### src/rtl/iic_pkg.sv
// rtl/iic_pkg.sv - shared I2C constants and target state encoding
package iic_pkg;

    localparam int   BYTE_W = 8;
    localparam int   RW_BIT = 0;
    localparam logic ACK    = 1'b0;
    localparam logic NACK   = 1'b1;

    typedef enum logic [3:0] {
        ST_IDLE,
        ST_DEVADR,
        ST_ACK_DEV,
        ST_PTR,
        ST_ACK_PTR,
        ST_WDATA,
        ST_ACK_WR,
        ST_RDATA,
        ST_RACK,
        ST_WAIT
    } iic_state_e;

endpackage

### src/rtl/iic_bus_sync.sv
// rtl/iic_bus_sync.sv - SCL/SDA synchronizer with edge and START/STOP pulse generation
module iic_bus_sync #(
    parameter int SYNC_STG = 2
) (
    input  logic clk,
    input  logic rst,
    input  logic scl_i,
    input  logic sda_i,
    output logic sda,
    output logic scl_rise,
    output logic scl_fall,
    output logic start,
    output logic stop
);

    logic [SYNC_STG-1:0] scl_sh;
    logic [SYNC_STG-1:0] sda_sh;
    logic                scl;
    logic                scl_d;
    logic                sda_d;

    // Chains reset to the idle-bus level so reset does not fabricate a START
    always_ff @(posedge clk) begin
        if (rst) begin
            scl_sh <= '1;
            sda_sh <= '1;
            scl_d  <= 1'b1;
            sda_d  <= 1'b1;
        end else begin
            scl_sh <= {scl_sh[SYNC_STG-2:0], scl_i};
            sda_sh <= {sda_sh[SYNC_STG-2:0], sda_i};
            scl_d  <= scl;
            sda_d  <= sda;
        end
    end

    assign scl      = scl_sh[SYNC_STG-1];
    assign sda      = sda_sh[SYNC_STG-1];
    assign scl_rise = scl & ~scl_d;
    assign scl_fall = ~scl & scl_d;
    assign start    = scl & scl_d & sda_d & ~sda;
    assign stop     = scl & scl_d & ~sda_d & sda;

endmodule

### src/rtl/iic_eeprom_slave.sv
// rtl/iic_eeprom_slave.sv - I2C target emulating a 24Cxx EEPROM over a synchronous memory port
module iic_eeprom_slave
    import iic_pkg::*;
#(
    parameter logic [6:0] DEV_ADDR = 7'h63,
    parameter int         ADDR_W   = 8,
    parameter int         SYNC_STG = 2
) (
    input  logic              clk,
    input  logic              rst,
    input  logic              scl_i,
    input  logic              sda_i,
    output logic              sda_oe,
    output logic [ADDR_W-1:0] mem_addr,
    output logic [7:0]        mem_wdata,
    output logic              mem_we,
    output logic              mem_re,
    input  logic [7:0]        mem_rdata,
    output logic              busy
);

    logic sda, scl_rise, scl_fall, start, stop;

    iic_bus_sync #(.SYNC_STG(SYNC_STG)) u_sync (
        .clk      (clk),
        .rst      (rst),
        .scl_i    (scl_i),
        .sda_i    (sda_i),
        .sda      (sda),
        .scl_rise (scl_rise),
        .scl_fall (scl_fall),
        .start    (start),
        .stop     (stop)
    );

    iic_state_e        state, state_nxt;
    logic [3:0]        bit_cnt, bit_cnt_nxt;
    logic [7:0]        shreg, shreg_nxt;
    logic [ADDR_W-1:0] ptr, ptr_nxt;
    logic [7:0]        wdata_nxt;
    logic              rw, rw_nxt;
    logic              sda_oe_nxt, busy_nxt, we_nxt, re_nxt;
    logic              rd_pend;
    logic              shift_in, byte_done;

    assign shift_in  = scl_rise && (bit_cnt != 4'd8);
    assign byte_done = scl_fall && (bit_cnt == 4'd8);
    assign mem_addr  = ptr;

    always_comb begin
        state_nxt   = state;
        bit_cnt_nxt = bit_cnt;
        shreg_nxt   = shreg;
        ptr_nxt     = ptr;
        wdata_nxt   = mem_wdata;
        rw_nxt      = rw;
        sda_oe_nxt  = sda_oe;
        busy_nxt    = busy;
        we_nxt      = 1'b0;
        re_nxt      = 1'b0;

        // Read data lands one clk after the strobe; writes bump the pointer one clk after mem_we
        if (rd_pend) shreg_nxt = mem_rdata;
        if (mem_we)  ptr_nxt   = ptr + 1'b1;

        if (stop) begin
            state_nxt  = ST_IDLE;
            sda_oe_nxt = 1'b0;
            busy_nxt   = 1'b0;
        end else if (start) begin
            state_nxt   = ST_DEVADR;
            bit_cnt_nxt = 4'd0;
            sda_oe_nxt  = 1'b0;
            busy_nxt    = 1'b0;
        end else begin
            case (state)
                ST_DEVADR, ST_PTR, ST_WDATA: begin
                    if (shift_in) begin
                        shreg_nxt   = {shreg[BYTE_W-2:0], sda};
                        bit_cnt_nxt = bit_cnt + 1'b1;
                    end else if (byte_done) begin
                        bit_cnt_nxt = 4'd0;
                        sda_oe_nxt  = 1'b1;
                        if (state == ST_DEVADR) begin
                            if (shreg[7:1] == DEV_ADDR) begin
                                busy_nxt  = 1'b1;
                                rw_nxt    = shreg[RW_BIT];
                                re_nxt    = shreg[RW_BIT];
                                state_nxt = ST_ACK_DEV;
                            end else begin
                                sda_oe_nxt = 1'b0;
                                state_nxt  = ST_WAIT;
                            end
                        end else if (state == ST_PTR) begin
                            ptr_nxt   = ADDR_W'(shreg);
                            state_nxt = ST_ACK_PTR;
                        end else begin
                            wdata_nxt = shreg;
                            we_nxt    = 1'b1;
                            state_nxt = ST_ACK_WR;
                        end
                    end
                end
                ST_ACK_DEV: begin
                    if (scl_fall) begin
                        if (rw) begin
                            sda_oe_nxt  = ~shreg[7];
                            shreg_nxt   = {shreg[BYTE_W-2:0], 1'b0};
                            bit_cnt_nxt = 4'd1;
                            state_nxt   = ST_RDATA;
                        end else begin
                            sda_oe_nxt  = 1'b0;
                            bit_cnt_nxt = 4'd0;
                            state_nxt   = ST_PTR;
                        end
                    end
                end
                ST_ACK_PTR, ST_ACK_WR: begin
                    if (scl_fall) begin
                        sda_oe_nxt  = 1'b0;
                        bit_cnt_nxt = 4'd0;
                        state_nxt   = ST_WDATA;
                    end
                end
                ST_RDATA: begin
                    if (byte_done) begin
                        sda_oe_nxt = 1'b0;
                        ptr_nxt    = ptr + 1'b1;
                        state_nxt  = ST_RACK;
                    end else if (scl_fall) begin
                        sda_oe_nxt  = ~shreg[7];
                        shreg_nxt   = {shreg[BYTE_W-2:0], 1'b0};
                        bit_cnt_nxt = bit_cnt + 1'b1;
                    end
                end
                ST_RACK: begin
                    // A NACK leaves on the rise, so any fall seen here follows a master ACK
                    if (scl_rise) begin
                        if (sda == ACK) re_nxt    = 1'b1;
                        else            state_nxt = ST_WAIT;
                    end else if (scl_fall) begin
                        sda_oe_nxt  = ~shreg[7];
                        shreg_nxt   = {shreg[BYTE_W-2:0], 1'b0};
                        bit_cnt_nxt = 4'd1;
                        state_nxt   = ST_RDATA;
                    end
                end
                default: ;
            endcase
        end
    end

    always_ff @(posedge clk) begin
        if (rst) begin
            state     <= ST_IDLE;
            bit_cnt   <= 4'd0;
            shreg     <= '0;
            ptr       <= '0;
            mem_wdata <= '0;
            rw        <= 1'b0;
            sda_oe    <= 1'b0;
            busy      <= 1'b0;
            mem_we    <= 1'b0;
            mem_re    <= 1'b0;
            rd_pend   <= 1'b0;
        end else begin
            state     <= state_nxt;
            bit_cnt   <= bit_cnt_nxt;
            shreg     <= shreg_nxt;
            ptr       <= ptr_nxt;
            mem_wdata <= wdata_nxt;
            rw        <= rw_nxt;
            sda_oe    <= sda_oe_nxt;
            busy      <= busy_nxt;
            mem_we    <= we_nxt;
            mem_re    <= re_nxt;
            rd_pend   <= mem_re;
        end
    end

endmodule

### config.mk
export PLATFORM = asap7
export DESIGN_NAME = iic_eeprom_slave
export DESIGN_NICKNAME = d
export VERILOG_FILES = /design/src/rtl/iic_pkg.sv /design/src/rtl/iic_bus_sync.sv /design/src/rtl/iic_eeprom_slave.sv
export SDC_FILE = /design/constraint.sdc
export NUM_CORES = 1
export LEC_CHECK = 0
export ABC_AREA = 0
export BUFFER_PORTS_ARGS = -buffer_cell BUFx2_ASAP7_75t_R
export CORE_MARGIN = 3
export CORE_UTILIZATION = 56
export CORNER = WC
export CTS_BUF_LIST = BUFx4_ASAP7_75t_R
export DETAILED_ROUTE_END_ITERATION = 12
export HOLD_SLACK_MARGIN = 6.0
export PLACE_DENSITY = 0.78
export SYNTH_ARGS = -nofsm -noshare
export SYNTH_HDL_FRONTEND = slang
export SYNTH_SLANG_ARGS = --single-unit
### constraint.sdc
# times in ps, capacitances in fF
create_clock -name clk -period 540 [get_ports clk]
set_input_delay 54 -clock clk [delete_from_list [all_inputs] [get_ports clk]]
set_output_delay 54 -clock clk [all_outputs]
set_load 5 [all_outputs]
# Yosys cells after proc, flatten, opt, wreduce, memory -nomap -nowiden
# Cells that the tools add are included.
# word_totals
ff_bits	44
out_inout_bits	20
word_cells	147
# op_classes
n_addsub	2
n_eq_ne	31
n_mux	63
bitwise_logic	19
n_reduce_logical	16
# op_table
cell	n
8-bit two-way mux	17
4-bit two-way mux	19
4-bit one-hot mux with 5 select lines	2
8-bit one-hot mux with 4 select lines	1
3-bit inequality test (second input constant)	10
1-bit two-way mux	19
4-bit by 3-bit equality test with 1-bit output (second input constant)	4
8-bit one-hot mux with 2 select lines	1
8-bit AND reduction	2
7-bit AND reduction	2
2-bit inequality test (second input constant)	6
4-bit inequality test (second input constant)	3
1-bit NOT	12
9-bit AND reduction	1
8-bit by 1-bit adder with 8-bit output (second input constant)	1
4-bit by 2-bit equality test with 1-bit output (second input constant)	2
4-bit equality test (second input constant)	2
1-bit bitwise AND	7
7-bit equality test (second input constant)	1
7-bit OR reduction	1
6-bit AND reduction	1
6-bit nonzero test	1
3-bit OR reduction	2
1-bit one-hot mux with 5 select lines	1
other kinds (11)	13

# Logic depth before layout (Yosys ltp)
# Gate-level depths: netlist of run 1.
# logic_depth
word_depth	9
depth_mapped	9
depth_no_buf	6

# Cells and area by module
# From an unflattened synthesis of run 1, not the netlist that was laid out.
# unflattened
hier_cells	361
hier_area_um2	44.265
# modules_own_cells
mod	instances	cells_per_inst	area_per_inst_um2	seq_area_each_um2
iic_eeprom_slave	1	340	41.247	11.081
iic_bus_sync	1	21	3.018	1.750

# Worst setup path before layout of run 1
# OpenSTA, ideal clock, no wires.
# synth_timing
path_kind	flip-flop to flip-flop
startpoint	register u_sync.sda_sh[1]
endpoint	register bit_cnt[3]
arrival_ps	464.7
setup_slack_ps	66.9
stages_incl_launch_ff	9
n_path_buf	2
synth_period_minus_slack_ps	473.1
path_cell_list	DFFHQNx1 > INVx1 > OR4x1 > AO32x1 > AO221x1 > BUFx3 > OR4x1 > AO32x1 > BUFx2
# synth_between
elab_chain_cells	4
elab_cells_between_ends	14
cone_classes	7 x eq/ne; 1 x mux; 4 x bitwise; 2 x reduce/logical
# synth_lines
item	line_no	text
start, declared	iic_bus_sync.sv:17	logic [SYNC_STG-1:0] sda_sh;
start signal, assigned	iic_bus_sync.sv:31	sda_sh <= {sda_sh[SYNC_STG-2:0], sda_i};
1-bit NOT	iic_bus_sync.sv:41	assign start = scl & scl_d & sda_d & ~sda;
1-bit bitwise AND	iic_bus_sync.sv:41	
4-bit inequality test (no source line), or another cell as far along	--	
9-bit AND reduction (no source line)	--	
end signal, assigned	iic_eeprom_slave.sv:168	bit_cnt <= bit_cnt_nxt;
end, declared	iic_eeprom_slave.sv:37	logic [3:0] bit_cnt, bit_cnt_nxt;
# Parallel ways exist; a longest one is shown, timed or not.
# A chain may end at the register's enable or synchronous reset.

# Final worst setup path of run 1
# layout_timing
startpoint	register u_sync.scl_sh[1]
endpoint	register state[1]
# layout_between
elab_chain_cells	5
elab_cells_between_ends	21
cone_classes	7 x eq/ne; 2 x mux; 8 x bitwise; 4 x reduce/logical
# layout_lines
item	line_no	text
start, declared	iic_bus_sync.sv:16	logic [SYNC_STG-1:0] scl_sh;
start signal, assigned	iic_bus_sync.sv:30	scl_sh <= {scl_sh[SYNC_STG-2:0], scl_i};
1-bit NOT	iic_bus_sync.sv:40	assign scl_fall = ~scl & scl_d;
1-bit bitwise AND	iic_bus_sync.sv:40	
1-bit logical AND	iic_eeprom_slave.sv:47	assign byte_done = scl_fall && (bit_cnt == 4'd8);
2-bit inequality test (no source line)	--	
8-bit AND reduction (no source line)	--	
end signal, assigned	iic_eeprom_slave.sv:167	state <= state_nxt;
end, declared	iic_eeprom_slave.sv:36	iic_state_e state, state_nxt;
# Parallel ways exist; a longest one is shown, timed or not.

==> parameters.txt, run 1 <==
Parameter                              Value

Run status
  Outcome ... completed

Floorplan
  Placement Rows ... 31
  I/O pin count ... 32
  Height of the chip ... between 10 and 15 um
  Effective utilization at floorplan ... 0.587
  Std-Cell Core Area ... 72.3 um^2
  Die Width ... 14.7 um
  Die area ... 216 um^2

Layout
  Final core utilization ... 0.618
  Final std cell area, no fill ... approximately 45 um^2
  Fraction of layout instances using a drive strength above 1 ... 0.342
  Most common cell after layout, fill and taps aside ... DFFHQNx1_ASAP7_75t_R
  Most used cells in the layout excluding fill and tap cells ... DFFHQNx1_ASAP7_75t_R (44), NAND2x1_ASAP7_75t_R (42), BUFx2_ASAP7_75t_R (42)
  Count of placed standard cells in the final layout, fillers left out ... roughly 430
  Antenna diode instance count ... 0
  Total Nets Final ... ~380
  FILL cells ... 400
  Area added between synthesis and finish ... 5.29%

Min path
  WHS Path Cells ... 3
  Startpoint of the worst hold path ... scl_i
  Hold/Removal Path Class ... input port to register
  Hold worst-path end ... u_sync.scl_sh[0]

Timing
  Final worst-path cycle share ... 0.933
  Setup repair after global routing missed its margin ... false
  Clock tree skew after final layout ... between 5 and 6 ps
  Worst path setup slack after routing ... roughly 36 ps
  Final Max Slew Viols ... 0
  Setup Viol. Count Final ... 0
  Worst hold slack across all endpoints ... roughly 26 ps
  Slew at the pin closest to its max-slew limit ... ~160 ps
  Total count of hold-check failures in the final report ... 0
  Worst slew margin relative to its limit ... 0.499
  TNS Setup ... 0 ps
  Fin crit period ... just over 500 ps
  Highest attainable clock frequency ... a little under 2000 MHz

Clocking
  Clock transition time at the flip-flop clock pins of the worst setup and hold paths ... ~41 ps
  Source-to-sink clock delay at the later pin of the worst-skew pair ... 83 ps
  Number of clock buffers inserted by TritonCTS ... 5
  TritonCTS clock tree ... built
  Root buffer cell ... BUFx4_ASAP7_75t_R
  Max clock buf depth ... 2
  H-tree level count ... 2
  Post-CTS sizing ... 0
  Clock sink total ... between 40 and 50

Power and ir drop
  Worst vdd rail ir drop ... about 0.0021 V
  Leakage ... between 600 and 700 nW
  PD cells ... roughly 5700 nW/um^2
  Total power of the final layout ... 0.254 mW

Route
  Vias per Instance ... a little over 7
  Vias ... ~3100
  DRC violations left ... 0
  Avg WL per Cell ... around 2.0 um
  Final Routed Wirelength ... between 800 and 900 um
  Router iterations before antenna repair ... 3
  DRT iter0 DRCs ... 116
  Residual antenna-violating net count after detailed routing ... 0

Yosys
  Post-Synthesis Net Count ... ~370
  Netlist Area Pre-Place ... 42.4 um^2
  Unique cell type count in the Yosys netlist ... 39
  Syn. warnings ... 1
  Share of the yosys chip area belonging to registers ... 0.302
  Synthesized flop and latch total ... 44
  Mean instance size in the synthesized netlist ... approximately 0.12 um^2
  Synthesized netlist cell count ... between 300 and 400

Global route
  Global route overflow ... 0
  Total GRT Usage ... 0.0499
  Global-route wire length before repair ... around 1.4 mm
  Via count of the first global-routing pass ... slightly below 3000
  Pin count of the biggest net entering global routing ... 28

Critical path
  Endpoint of the worst register-to-register path ... state[1]
  Peak per-stage delay on the critical path ... between 100 and 150 ps
  Arrival @ worst endpoint ... approximately 570 ps
  Critical Setup Path Class ... register to register
  Critical Path Source Type ... register
  Crit path max-delay cell type ... DFFHQNx1_ASAP7_75t_R
  Launching point of the worst reg2reg path ... u_sync.scl_sh[1]
  Depth of the most critical reg-to-reg path ... 6
  Required time of the critical path ... 603 ps
  Setup crit end kind ... register
  CP cell instances ... INVx1, OR5x1, AOI221x1, OAI21x1, AO221x1, AND3x1
  Highest fanout seen on the critical path ... 8
  Worst-case register-to-register setup slack ... roughly 36 ps

Placed design
  Placement Setup Slack ... around 23 ps
  Final weighted congestion in routability-driven placement ... slightly above 0.6
  Buffers on Ports ... 31
  Detailed placement HPWL ... around 670 um
  Placed insts ... approximately 420
  Placement-stage cell area ... about 44 um^2

Job
  # Max-Cap Violations ... 0
power by group:
group          internal, mW  total, mW  switching, mW
sequential           0.0857     0.0957        0.00990
combinational        0.0523      0.116         0.0631
clock                0.0151     0.0419         0.0267
per-layer routing:
metal  vias up  GRT usage  wire [um]
M1        1249          -          -
M2        1628      0.109        327
M3         222     0.0950        399
M4          27     0.0253        120
M5           0     0.0133         27
M6           0          0          0
M7           -          0          0
timing repair:
action / 4_1_cts / 5_1_grt
hold buffers: 2 / 0
endpoints found under the hold margin: 2 / 0
setup buffers: 0 / 1
setup endpoints to repair: 0 / 1
synthesized netlist by cell type:
cell                  count  area, um^2
NAND3x1_ASAP7_75t_R       1       0.160
AND4x1_ASAP7_75t_R        3       0.306
OR4x1_ASAP7_75t_R         7       0.714
AND4x2_ASAP7_75t_R        1       0.117
BUFx3_ASAP7_75t_R         3       0.262
AND2x2_ASAP7_75t_R       16        1.40
BUFx6f_ASAP7_75t_R        5       0.729
AO221x1_ASAP7_75t_R       3       0.437
INVx2_ASAP7_75t_R         1      0.0583
OA21x2_ASAP7_75t_R       12        1.22
OR5x1_ASAP7_75t_R         2       0.233
AOI21x1_ASAP7_75t_R       6       0.700
AO32x1_ASAP7_75t_R        7       0.816
NOR3x1_ASAP7_75t_R        3       0.481
OAI21x1_ASAP7_75t_R       9        1.05
OA22x2_ASAP7_75t_R        1       0.146
OR3x2_ASAP7_75t_R         1       0.102
OA222x2_ASAP7_75t_R       3       0.525
XNOR2x2_ASAP7_75t_R       7        1.12
NAND2x1_ASAP7_75t_R      42        3.67
AND5x1_ASAP7_75t_R        3       0.350
DFFHQNx1_ASAP7_75t_R     44        12.8
AO33x2_ASAP7_75t_R        1       0.146
OA211x2_ASAP7_75t_R      20        2.33
OR4x2_ASAP7_75t_R         1       0.117
INVx1_ASAP7_75t_R        40        1.75
OA31x2_ASAP7_75t_R        1       0.219
AND3x1_ASAP7_75t_R       17        1.49
OA33x2_ASAP7_75t_R        2       0.292
OR3x1_ASAP7_75t_R        18        1.57
BUFx2_ASAP7_75t_R        29        2.11
AOI221x1_ASAP7_75t_R      2       0.408
AO22x1_ASAP7_75t_R        1       0.131
BUFx8_ASAP7_75t_R         1       0.175
BUFx4f_ASAP7_75t_R        2       0.233
AOI211x1_ASAP7_75t_R      1       0.175
AO21x1_ASAP7_75t_R       17        1.49
NOR2x1_ASAP7_75t_R       18        1.57
OR2x2_ASAP7_75t_R         9       0.787
worst max-delay path, delay by kind of cell, from the launching register on:
family | cells | cell delay, ps
AOI/OAI and AO/OA | 3 | 183
DFF | 1 | 125
and+or+nand+nor | 2 | 118
buffers and inverters | 1 | 55
worst max-delay path by stage:
stage,from,to,slack (ps)
2_1_floorplan,u_sync.sda_sh[1],bit_cnt[3],67
3_3_place_gp,state[0],shreg[3],34
3_5_place_dp,state[0],shreg[3],23
4_1_cts,state[0],shreg[3],18
5_1_grt,u_sync.scl_sh[1],state[1],19
6_report,u_sync.scl_sh[1],state[1],36
area by class of cell:
cell class / instances / area (um^2) / share of cell area
timing repair buffer: 43 / 3.21 / 0.0718
multi-input combinational: 235 / 24.3 / 0.544
inverter: 41 / 1.81 / 0.0405
sequential: 44 / 12.8 / 0.287
clock inverter: 3 / 0.233 / 0.00522
tap: 62 / 1.81 / 0.0405
clock buffer: 5 / 0.510 / 0.0114
cells by family after synthesis:
family	count (synthesis)	synth area share
simple gates	142	0.308
compound gates	86	0.238
xor+xnor	7	0.0265
buf+inv	81	0.125
flops	44	0.302
registers in the layout, indices dropped and copies added, names as in the netlist, 2 cells and up:
register       count
bit_cnt            4
mem_addr           8
mem_wdata          8
shreg              8
state              4
u_sync.scl_sh      2
u_sync.sda_sh      2
No activity file was read; power rests on OpenSTA's default activity.
==> run 2, diff against run 1 <==
--- a/config.mk
+++ b/config.mk
@@ -7,13 +7,15 @@
 export LEC_CHECK = 0
 export ABC_AREA = 0
 export BUFFER_PORTS_ARGS = -buffer_cell BUFx2_ASAP7_75t_R
+export CELL_PAD_IN_SITES_DETAIL_PLACEMENT = 1
+export CELL_PAD_IN_SITES_GLOBAL_PLACEMENT = 1
 export CORE_MARGIN = 3
-export CORE_UTILIZATION = 56
+export CORE_UTILIZATION = 48
 export CORNER = WC
 export CTS_BUF_LIST = BUFx4_ASAP7_75t_R
 export DETAILED_ROUTE_END_ITERATION = 12
 export HOLD_SLACK_MARGIN = 6.0
-export PLACE_DENSITY = 0.78
+export PLACE_DENSITY_LB_ADDON = 0.1
 export SYNTH_ARGS = -nofsm -noshare
 export SYNTH_HDL_FRONTEND = slang
 export SYNTH_SLANG_ARGS = --single-unit
==> constraint.sdc (replaced) <==
# times in ps, capacitances in fF
create_clock -name clk -period 485 [get_ports clk]
set_input_delay 48.5 -clock clk [delete_from_list [all_inputs] [get_ports clk]]
set_output_delay 48.5 -clock clk [all_outputs]
set_load 5 [all_outputs]
==> parameters.txt, run 2 (same netlist as run 1, synthesis figures left out) <==
Parameter                              Value

Route
  Vias per Instance ... 7.20 (was 7.22)
  Residual antenna-violating net count after detailed routing ... 0 (unchanged)
  Avg WL per Cell ... 2.24 um (was 2.02 um)
  DRC violations left ... 0 (unchanged)
  Final Routed Wirelength ... 1.02 mm (was 874 um)
  DR WL M3 ... 457 um (was 399 um)
  Sum of M4 wire segment lengths after detailed routing ... 111 um (was 120 um)
  Vias ... 3267 (was 3126)
  Router iterations before antenna repair ... 4 (was 3)
  DRT iter0 DRCs ... 99 (was 116)
  Routed M2 length ... 426 um (was 327 um)

Layout
  Antenna diode instance count ... 0 (unchanged)
  Most common cell after layout, fill and taps aside ... BUFx2_ASAP7_75t_R (was DFFHQNx1_ASAP7_75t_R)
  Final std cell area, no fill ... 46.1 um^2 (was 44.7 um^2)
  FILL cells ... 643 (was 400)
  Area occupied by registers ... 12.8 um^2 (about the same)
  Total Nets Final ... 399 (was 382)
  Area added between synthesis and finish ... 8.52% (was 5.29%)
  Most used cells in the layout excluding fill and tap cells ... BUFx2_ASAP7_75t_R (58), DFFHQNx1_ASAP7_75t_R (43), NAND2x1_ASAP7_75t_R (42) (was DFFHQNx1_ASAP7_75t_R (44), NAND2x1_ASAP7_75t_R (42), BUFx2_ASAP7_75t_R (42))
  Total area of multi-input combinational cells ... 24.3 um^2 (unchanged)
  Fraction of layout instances using a drive strength above 1 ... 0.376 (was 0.342)

Critical path
  Cell repeated most along the worst path ... OA211x2_ASAP7_75t_R
  Critical Path Source Type ... register (unchanged)
  Highest fanout seen on the critical path ... 15 (was 8)
  Delay-heaviest family, CP ... compound AO/OA/AOI/OAI gates (unchanged)
  Crit path max-delay cell type ... DFFHQNx1_ASAP7_75t_R (unchanged)
  Launching point of the worst reg2reg path ... state[1] (was u_sync.scl_sh[1])
  Beginning of the critical path ... state[1] (was u_sync.scl_sh[1])
  Worst-case register-to-register setup slack ... 17 ps (was 36 ps)
  Peak per-stage delay on the critical path ... 123 ps (was 125 ps)
  Number of buffers and inverters on the critical path ... 2 (was 1)
  Arrival @ worst endpoint ... 550 ps (was 567 ps)
  Critical Setup Path Class ... register to register (unchanged)
  Total stage count of the critical path ... 7 (was 6)
  CP cell instances ... BUFx2, OR5x1, OA211x2, OAI21x1, BUFx5, NAND2x1, OA211x2 (was INVx1, OR5x1, AOI221x1, OAI21x1, AO221x1, AND3x1)
  Required time of the critical path ... 567 ps (was 603 ps)
  Depth of the most critical reg-to-reg path ... 7 (was 6)
  Setup crit end kind ... register (unchanged)
  Endpoint of the worst register-to-register path ... shreg[4] (was state[1])
  End of the critical path ... shreg[4] (was state[1])

Clocking
  TritonCTS clock tree ... built (unchanged)
  Number of clock buffers inserted by TritonCTS ... 5 (unchanged)
  H-tree level count ... 2 (unchanged)
  Root buffer cell ... BUFx4_ASAP7_75t_R (unchanged)
  Clock sink total ... 44 (unchanged)
  Source-to-sink clock delay at the later pin of the worst-skew pair ... 85 ps (was 83 ps)
  Max clock buf depth ... 2 (unchanged)
  Clock transition time at the flip-flop clock pins of the worst setup and hold paths ... 43 ps (was 41 ps)

Timing
  Setup Viol. Count Final ... 0 (unchanged)
  Slew at the pin closest to its max-slew limit ... 186 ps (was 160 ps)
  Clock tree skew after final layout ... 5.86 ps (was 5.59 ps)
  Worst slew margin relative to its limit ... 0.419 (was 0.499)
  Setup repair after global routing missed its margin ... false (unchanged)
  Final worst-path cycle share ... 0.965 (was 0.933)
  Highest attainable clock frequency ... 2140 MHz (was 1980 MHz)
  Total count of hold-check failures in the final report ... 0 (unchanged)
  Worst path setup slack after routing ... 16.9 ps (was 36.2 ps)
  Final Max Slew Viols ... 0 (unchanged)
  Fin crit period ... 468 ps (was 504 ps)
  TNS Setup ... 0 ps (unchanged)

Global route
  Pin count of the biggest net entering global routing ... 16 (was 28)
  Via count of the first global-routing pass ... 2959 (was 2884)
  Global-route wire length before repair ... 1.56 mm (was 1.41 mm)
  Total GRT Usage ... 0.0494 (was 0.0499)
  Global route overflow ... 0 (unchanged)

Placed design
  Placement-stage cell area ... 45.0 um^2 (was 43.7 um^2)
  Placement Setup Slack ... 14.7 ps (was 23.1 ps)
  Buffers on Ports ... 31 (unchanged)
  Final weighted congestion in routability-driven placement ... 0.617 (was 0.606)
  Detailed placement HPWL ... 780 um (was 674 um)

Power and ir drop
  Switching power share of the total ... 0.395 (was 0.393)
  Int Power ... 0.175 mW (was 0.153 mW)
  Worst vdd rail ir drop ... 0.00209 V (was 0.00211 V)
  PD cells ... 6300 nW/um^2 (was 5670 nW/um^2)
  Portion of total power attributed to combinational logic ... 0.471 (was 0.457)
  Switch Pwr ... 0.115 mW (was 0.0998 mW)
  Clock share of power ... 0.164 (was 0.165)
  Leakage ... 633 nW (was 603 nW)
  Seq pwr share ... 0.365 (was 0.378)

Run status
  Outcome ... completed (unchanged)

Job
  # Max-Cap Violations ... 0 (unchanged)

Floorplan
  Std-Cell Core Area ... 83.2 um^2 (was 72.3 um^2)
  I/O pin count ... 32 (unchanged)
  Effective utilization at floorplan ... 0.510 (was 0.587)
  Placement Rows ... 33 (was 31)
  Die area ... 237 um^2 (was 216 um^2)
  Die Width ... 15.4 um (was 14.7 um)
  Height of the chip ... 15.4 um (was 14.7 um)

Min path
  Hold/Removal Path Class ... input port to register (unchanged)
## run 2: changes by cell type in the layout (fill, tap and decap cells not counted), sizes merged
cell	change
BUF	+17
## run 2: worst min-delay path: stages
cell and delay [ps]:
BUFx2_ASAP7_75t_R 23, BUFx2_ASAP7_75t_R 26, OR2x2_ASAP7_75t_R 33
## run 2: what timing repair did
item                                    in CTS  in global routing
endpoints found under the hold margin        2                  0
hold buffers                                 2                  0
setup buffers                                0                  2
endpoints found under the setup margin       0                  8
gates resized for setup                      0                  2
## run 2: layer usage
| layer | track usage | part of all wire | vias to the layer above |
|---|---|---|---|
| M6 | 0 | 0 | 0 |
| M2 | 0.117 | 0.42 | 1763 |
| M5 | 0.00903 | 0.022 | 0 |
| M4 | 0.0242 | 0.11 | 29 |
| M3 | 0.0896 | 0.45 | 192 |
| M7 | 0 | 0 | - |
| M1 | - | - | 1283 |
## run 2: layout make-up
class	count	area share
inverter	41	0.0396
sequential	44	0.279
tap	66	0.0418
clock inverter	3	0.00506
clock buffer	5	0.0111
timing repair buffer	60	0.0962
multi-input combinational	235	0.527
## run 2: per-stage QoR
stage	hold WS, ps	instances	total power [mW]	utilization
after global placement	67.8	442	0.242	0.541
after CTS	18.7	452	0.288	0.551
after floorplan	64.9	360	0.233	-
after detailed placement	69.1	442	0.243	0.541
final	19.1	454	0.290	0.553
after global routing	15.0	454	0.300	0.553
## run 2: how the worst min path moves through the flow
stage / startpoint / endpoint / slack, ps / cells after the start
finish: scl_i / u_sync.scl_sh[0] / 19 / 3
global route: scl_i / u_sync.scl_sh[0] / 15 / 3
CTS: sda_i / u_sync.sda_sh[0] / 19 / 3
global placement: u_sync.scl_sh[0] / u_sync.scl_sh[1] / 68 / 1
floorplan: scl_i / u_sync.scl_sh[0] / 65 / 1
detailed placement: u_sync.sda_sh[0] / u_sync.sda_sh[1] / 69 / 1
## run 2: power by group through the flow
| stage | clock, mW | combinational, mW | sequential (mW) |
|---|---|---|---|
| 5_1_grt | 0.0504 | 0.143 | 0.107 |
| 2_1_floorplan | 0 | 0.129 | 0.104 |
| 3_5_place_dp | 0 | 0.134 | 0.109 |
| 6_report | 0.0476 | 0.137 | 0.106 |
| 4_1_cts | 0.0479 | 0.134 | 0.105 |
| 3_3_place_gp | 0 | 0.133 | 0.109 |
==> run 3, diff against run 2 <==
--- a/config.mk
+++ b/config.mk
@@ -7,15 +7,14 @@
 export LEC_CHECK = 0
 export ABC_AREA = 0
 export BUFFER_PORTS_ARGS = -buffer_cell BUFx2_ASAP7_75t_R
-export CELL_PAD_IN_SITES_DETAIL_PLACEMENT = 1
-export CELL_PAD_IN_SITES_GLOBAL_PLACEMENT = 1
 export CORE_MARGIN = 3
-export CORE_UTILIZATION = 48
+export CORE_UTILIZATION = 56
 export CORNER = WC
 export CTS_BUF_LIST = BUFx4_ASAP7_75t_R
 export DETAILED_ROUTE_END_ITERATION = 12
+export GPL_ROUTABILITY_DRIVEN = 1
 export HOLD_SLACK_MARGIN = 6.0
-export PLACE_DENSITY_LB_ADDON = 0.1
+export PLACE_DENSITY = 0.78
 export SYNTH_ARGS = -nofsm -noshare
 export SYNTH_HDL_FRONTEND = slang
 export SYNTH_SLANG_ARGS = --single-unit
==> parameters.txt, run 3 (same netlist as run 1, synthesis figures left out) <==
Parameter                              Value

Layout
  Total area of multi-input combinational cells ... 24.5 um^2 (was 24.3 um^2)
  Area occupied by registers ... 12.8 um^2 (unchanged)
  Total Nets Final ... 399 (unchanged)
  Area added between synthesis and finish ... 8.45% (was 8.52%)
  Fraction of layout instances using a drive strength above 1 ... 0.377 (was 0.376)
  Antenna diode instance count ... 0 (unchanged)
  Most used cells in the layout excluding fill and tap cells ... BUFx2_ASAP7_75t_R (58), DFFHQNx1_ASAP7_75t_R (43), NAND2x1_ASAP7_75t_R (42) (unchanged)
  Most common cell after layout, fill and taps aside ... BUFx2_ASAP7_75t_R (unchanged)
  FILL cells ... 401 (was 643)

Placed design
  Detailed placement HPWL ... 684 um (was 780 um)
  Buffers on Ports ... 31 (unchanged)
  Final weighted congestion in routability-driven placement ... 0.595 (was 0.617)

Route
  Final Routed Wirelength ... 879 um (was 1.02 mm)
  Router iterations before antenna repair ... 4 (unchanged)
  Vias ... 3257 (was 3267)
  Residual antenna-violating net count after detailed routing ... 0 (unchanged)
  Avg WL per Cell ... 1.96 um (was 2.24 um)
  DRC violations left ... 0 (unchanged)
  Vias per Instance ... 7.25 (was 7.20)
  DRT iter0 DRCs ... 124 (was 99)

Clocking
  Source-to-sink clock delay at the later pin of the worst-skew pair ... 83 ps (was 85 ps)
  Root buffer cell ... BUFx4_ASAP7_75t_R (unchanged)
  H-tree level count ... 2 (unchanged)
  Max clock buf depth ... 2 (unchanged)
  Clock sink total ... 44 (unchanged)
  Number of clock buffers inserted by TritonCTS ... 5 (unchanged)
  Clock transition time at the flip-flop clock pins of the worst setup and hold paths ... 38 ps (was 43 ps)
  TritonCTS clock tree ... built (unchanged)

Floorplan
  Die Width ... 14.7 um (was 15.4 um)
  Height of the chip ... 14.7 um (was 15.4 um)
  Effective utilization at floorplan ... 0.587 (was 0.510)
  Die area ... 216 um^2 (was 237 um^2)
  Placement Rows ... 31 (was 33)
  I/O pin count ... 32 (unchanged)
  Std-Cell Core Area ... 72.3 um^2 (was 83.2 um^2)

Critical path
  Cell repeated most along the worst path ... NOR2x1_ASAP7_75t_R (was OA211x2_ASAP7_75t_R)
  Highest fanout seen on the critical path ... 8 (was 15)
  CP cell instances ... NOR2x1, OR3x1, NOR2x1, AO221x1, BUFx2, NOR2x1, AO32x1 (was BUFx2, OR5x1, OA211x2, OAI21x1, BUFx5, NAND2x1, OA211x2)
  Crit path max-delay cell type ... DFFHQNx1_ASAP7_75t_R (unchanged)
  Number of buffers and inverters on the critical path ... 1 (was 2)
  Required time of the critical path ... 566 ps (was 567 ps)
  Critical Setup Path Class ... register to register (unchanged)
  Delay-heaviest family, CP ... simple AND/OR/NAND/NOR gates (was compound AO/OA/AOI/OAI gates)
  Critical Path Source Type ... register (unchanged)
  Setup crit end kind ... register (unchanged)
  Arrival @ worst endpoint ... 548 ps (was 550 ps)
  Peak per-stage delay on the critical path ... 125 ps (was 123 ps)

Power and ir drop
  PD cells ... 6260 nW/um^2 (was 6300 nW/um^2)
  Switch Pwr ... 0.111 mW (was 0.115 mW)
  Seq pwr share ... 0.369 (was 0.365)
  Portion of total power attributed to combinational logic ... 0.478 (was 0.471)
  Clock share of power ... 0.153 (was 0.164)
  Worst vdd rail ir drop ... 0.00229 V (was 0.00209 V)
  Leakage ... 632 nW (was 633 nW)
  Switching power share of the total ... 0.384 (was 0.395)
  Int Power ... 0.177 mW (was 0.175 mW)

Job
  # Max-Cap Violations ... 0 (unchanged)

Global route
  Global-route wire length before repair ... 1.39 mm (was 1.56 mm)
  Total GRT Usage ... 0.0491 (was 0.0494)
  Pin count of the biggest net entering global routing ... 21 (was 16)
  Global route overflow ... 0 (unchanged)
  Via count of the first global-routing pass ... 2874 (was 2959)

Timing
  Setup repair after global routing missed its margin ... false (unchanged)
  Fin crit period ... 467 ps (was 468 ps)
  Worst hold slack across all endpoints ... 22.6 ps (was 19.1 ps)
  TNS Setup ... 0 ps (unchanged)
  Highest attainable clock frequency ... 2140 MHz (about the same)
  Slew at the pin closest to its max-slew limit ... 160 ps (was 186 ps)
  Clock tree skew after final layout ... 5.70 ps (was 5.86 ps)
  Final Max Slew Viols ... 0 (unchanged)
  Setup Viol. Count Final ... 0 (unchanged)
  Worst slew margin relative to its limit ... 0.501 (was 0.419)
  Total count of hold-check failures in the final report ... 0 (unchanged)
  Final worst-path cycle share ... 0.963 (was 0.965)

Run status
  Outcome ... completed (unchanged)

Min path
  Hold/Removal Path Class ... input port to register (unchanged)
[run 3: layout make-up]
cell class | count | share of cell area
multi-input cells | 235 | 0.532
well taps | 62 | 0.0393
inverters | 41 | 0.0396
clock inverters | 2 | 0.00317
clock buffers | 5 | 0.0111
flip-flops and latches | 44 | 0.279
repair buffers | 60 | 0.0963
[run 3: final timing paths]
check,start,end,slack [ps],cells past startpoint
worst min register to register,u_sync.scl_sh[0],u_sync.scl_sh[1],68,1
worst min-delay path,scl_i,u_sync.scl_sh[0],23,3
worst max register to register,state[1],bit_cnt[3],18,7
worst max-delay path,state[1],bit_cnt[3],18,7
[run 3: routing by layer]
layer | GRT usage | routed length (um)
M6 | 0 | 0
M5 | 0.0107 | 18
M7 | 0 | 0
M2 | 0.113 | 314
M4 | 0.0249 | 144
M3 | 0.0905 | 402
[run 3: metrics by stage]
stage | total power [mW] | worst slack, ps | cells | cell area [um^2] | utilization
2_1_floorplan | 0.233 | 11.9 | 360 | 42.4 | -
3_3_place_gp | 0.244 | 21.5 | 439 | 45.0 | 0.622
3_5_place_dp | 0.244 | 10.2 | 439 | 45.0 | 0.622
4_1_cts | 0.286 | 8.20 | 448 | 45.8 | 0.633
5_1_grt | 0.298 | 1.05 | 449 | 46.0 | 0.636
6_report | 0.288 | 17.9 | 449 | 46.0 | 0.636
[run 3: worst min-delay path, cell delays in order]
cell,delay (ps)
BUFx2_ASAP7_75t_R,23
BUFx2_ASAP7_75t_R,26
OR2x2_ASAP7_75t_R,32
[run 3: power groups by stage]
stage | Clock (mW) | Sequential (mW) | Combinational [mW]
after floorplan | 0 | 0.104 | 0.129
final | 0.0440 | 0.106 | 0.138
after CTS | 0.0446 | 0.106 | 0.136
after global placement | 0 | 0.109 | 0.135
after global routing | 0.0468 | 0.107 | 0.144
after detailed placement | 0 | 0.109 | 0.135
[run 3: timing repair]
| item | in CTS | in global routing |
|---|---|---|
| endpoints found under the setup margin | 0 | 19 |
| hold buffers | 2 | 0 |
| gates resized for setup | 0 | 3 |
| endpoints found under the hold margin | 2 | 0 |
| setup buffers | 0 | 1 |
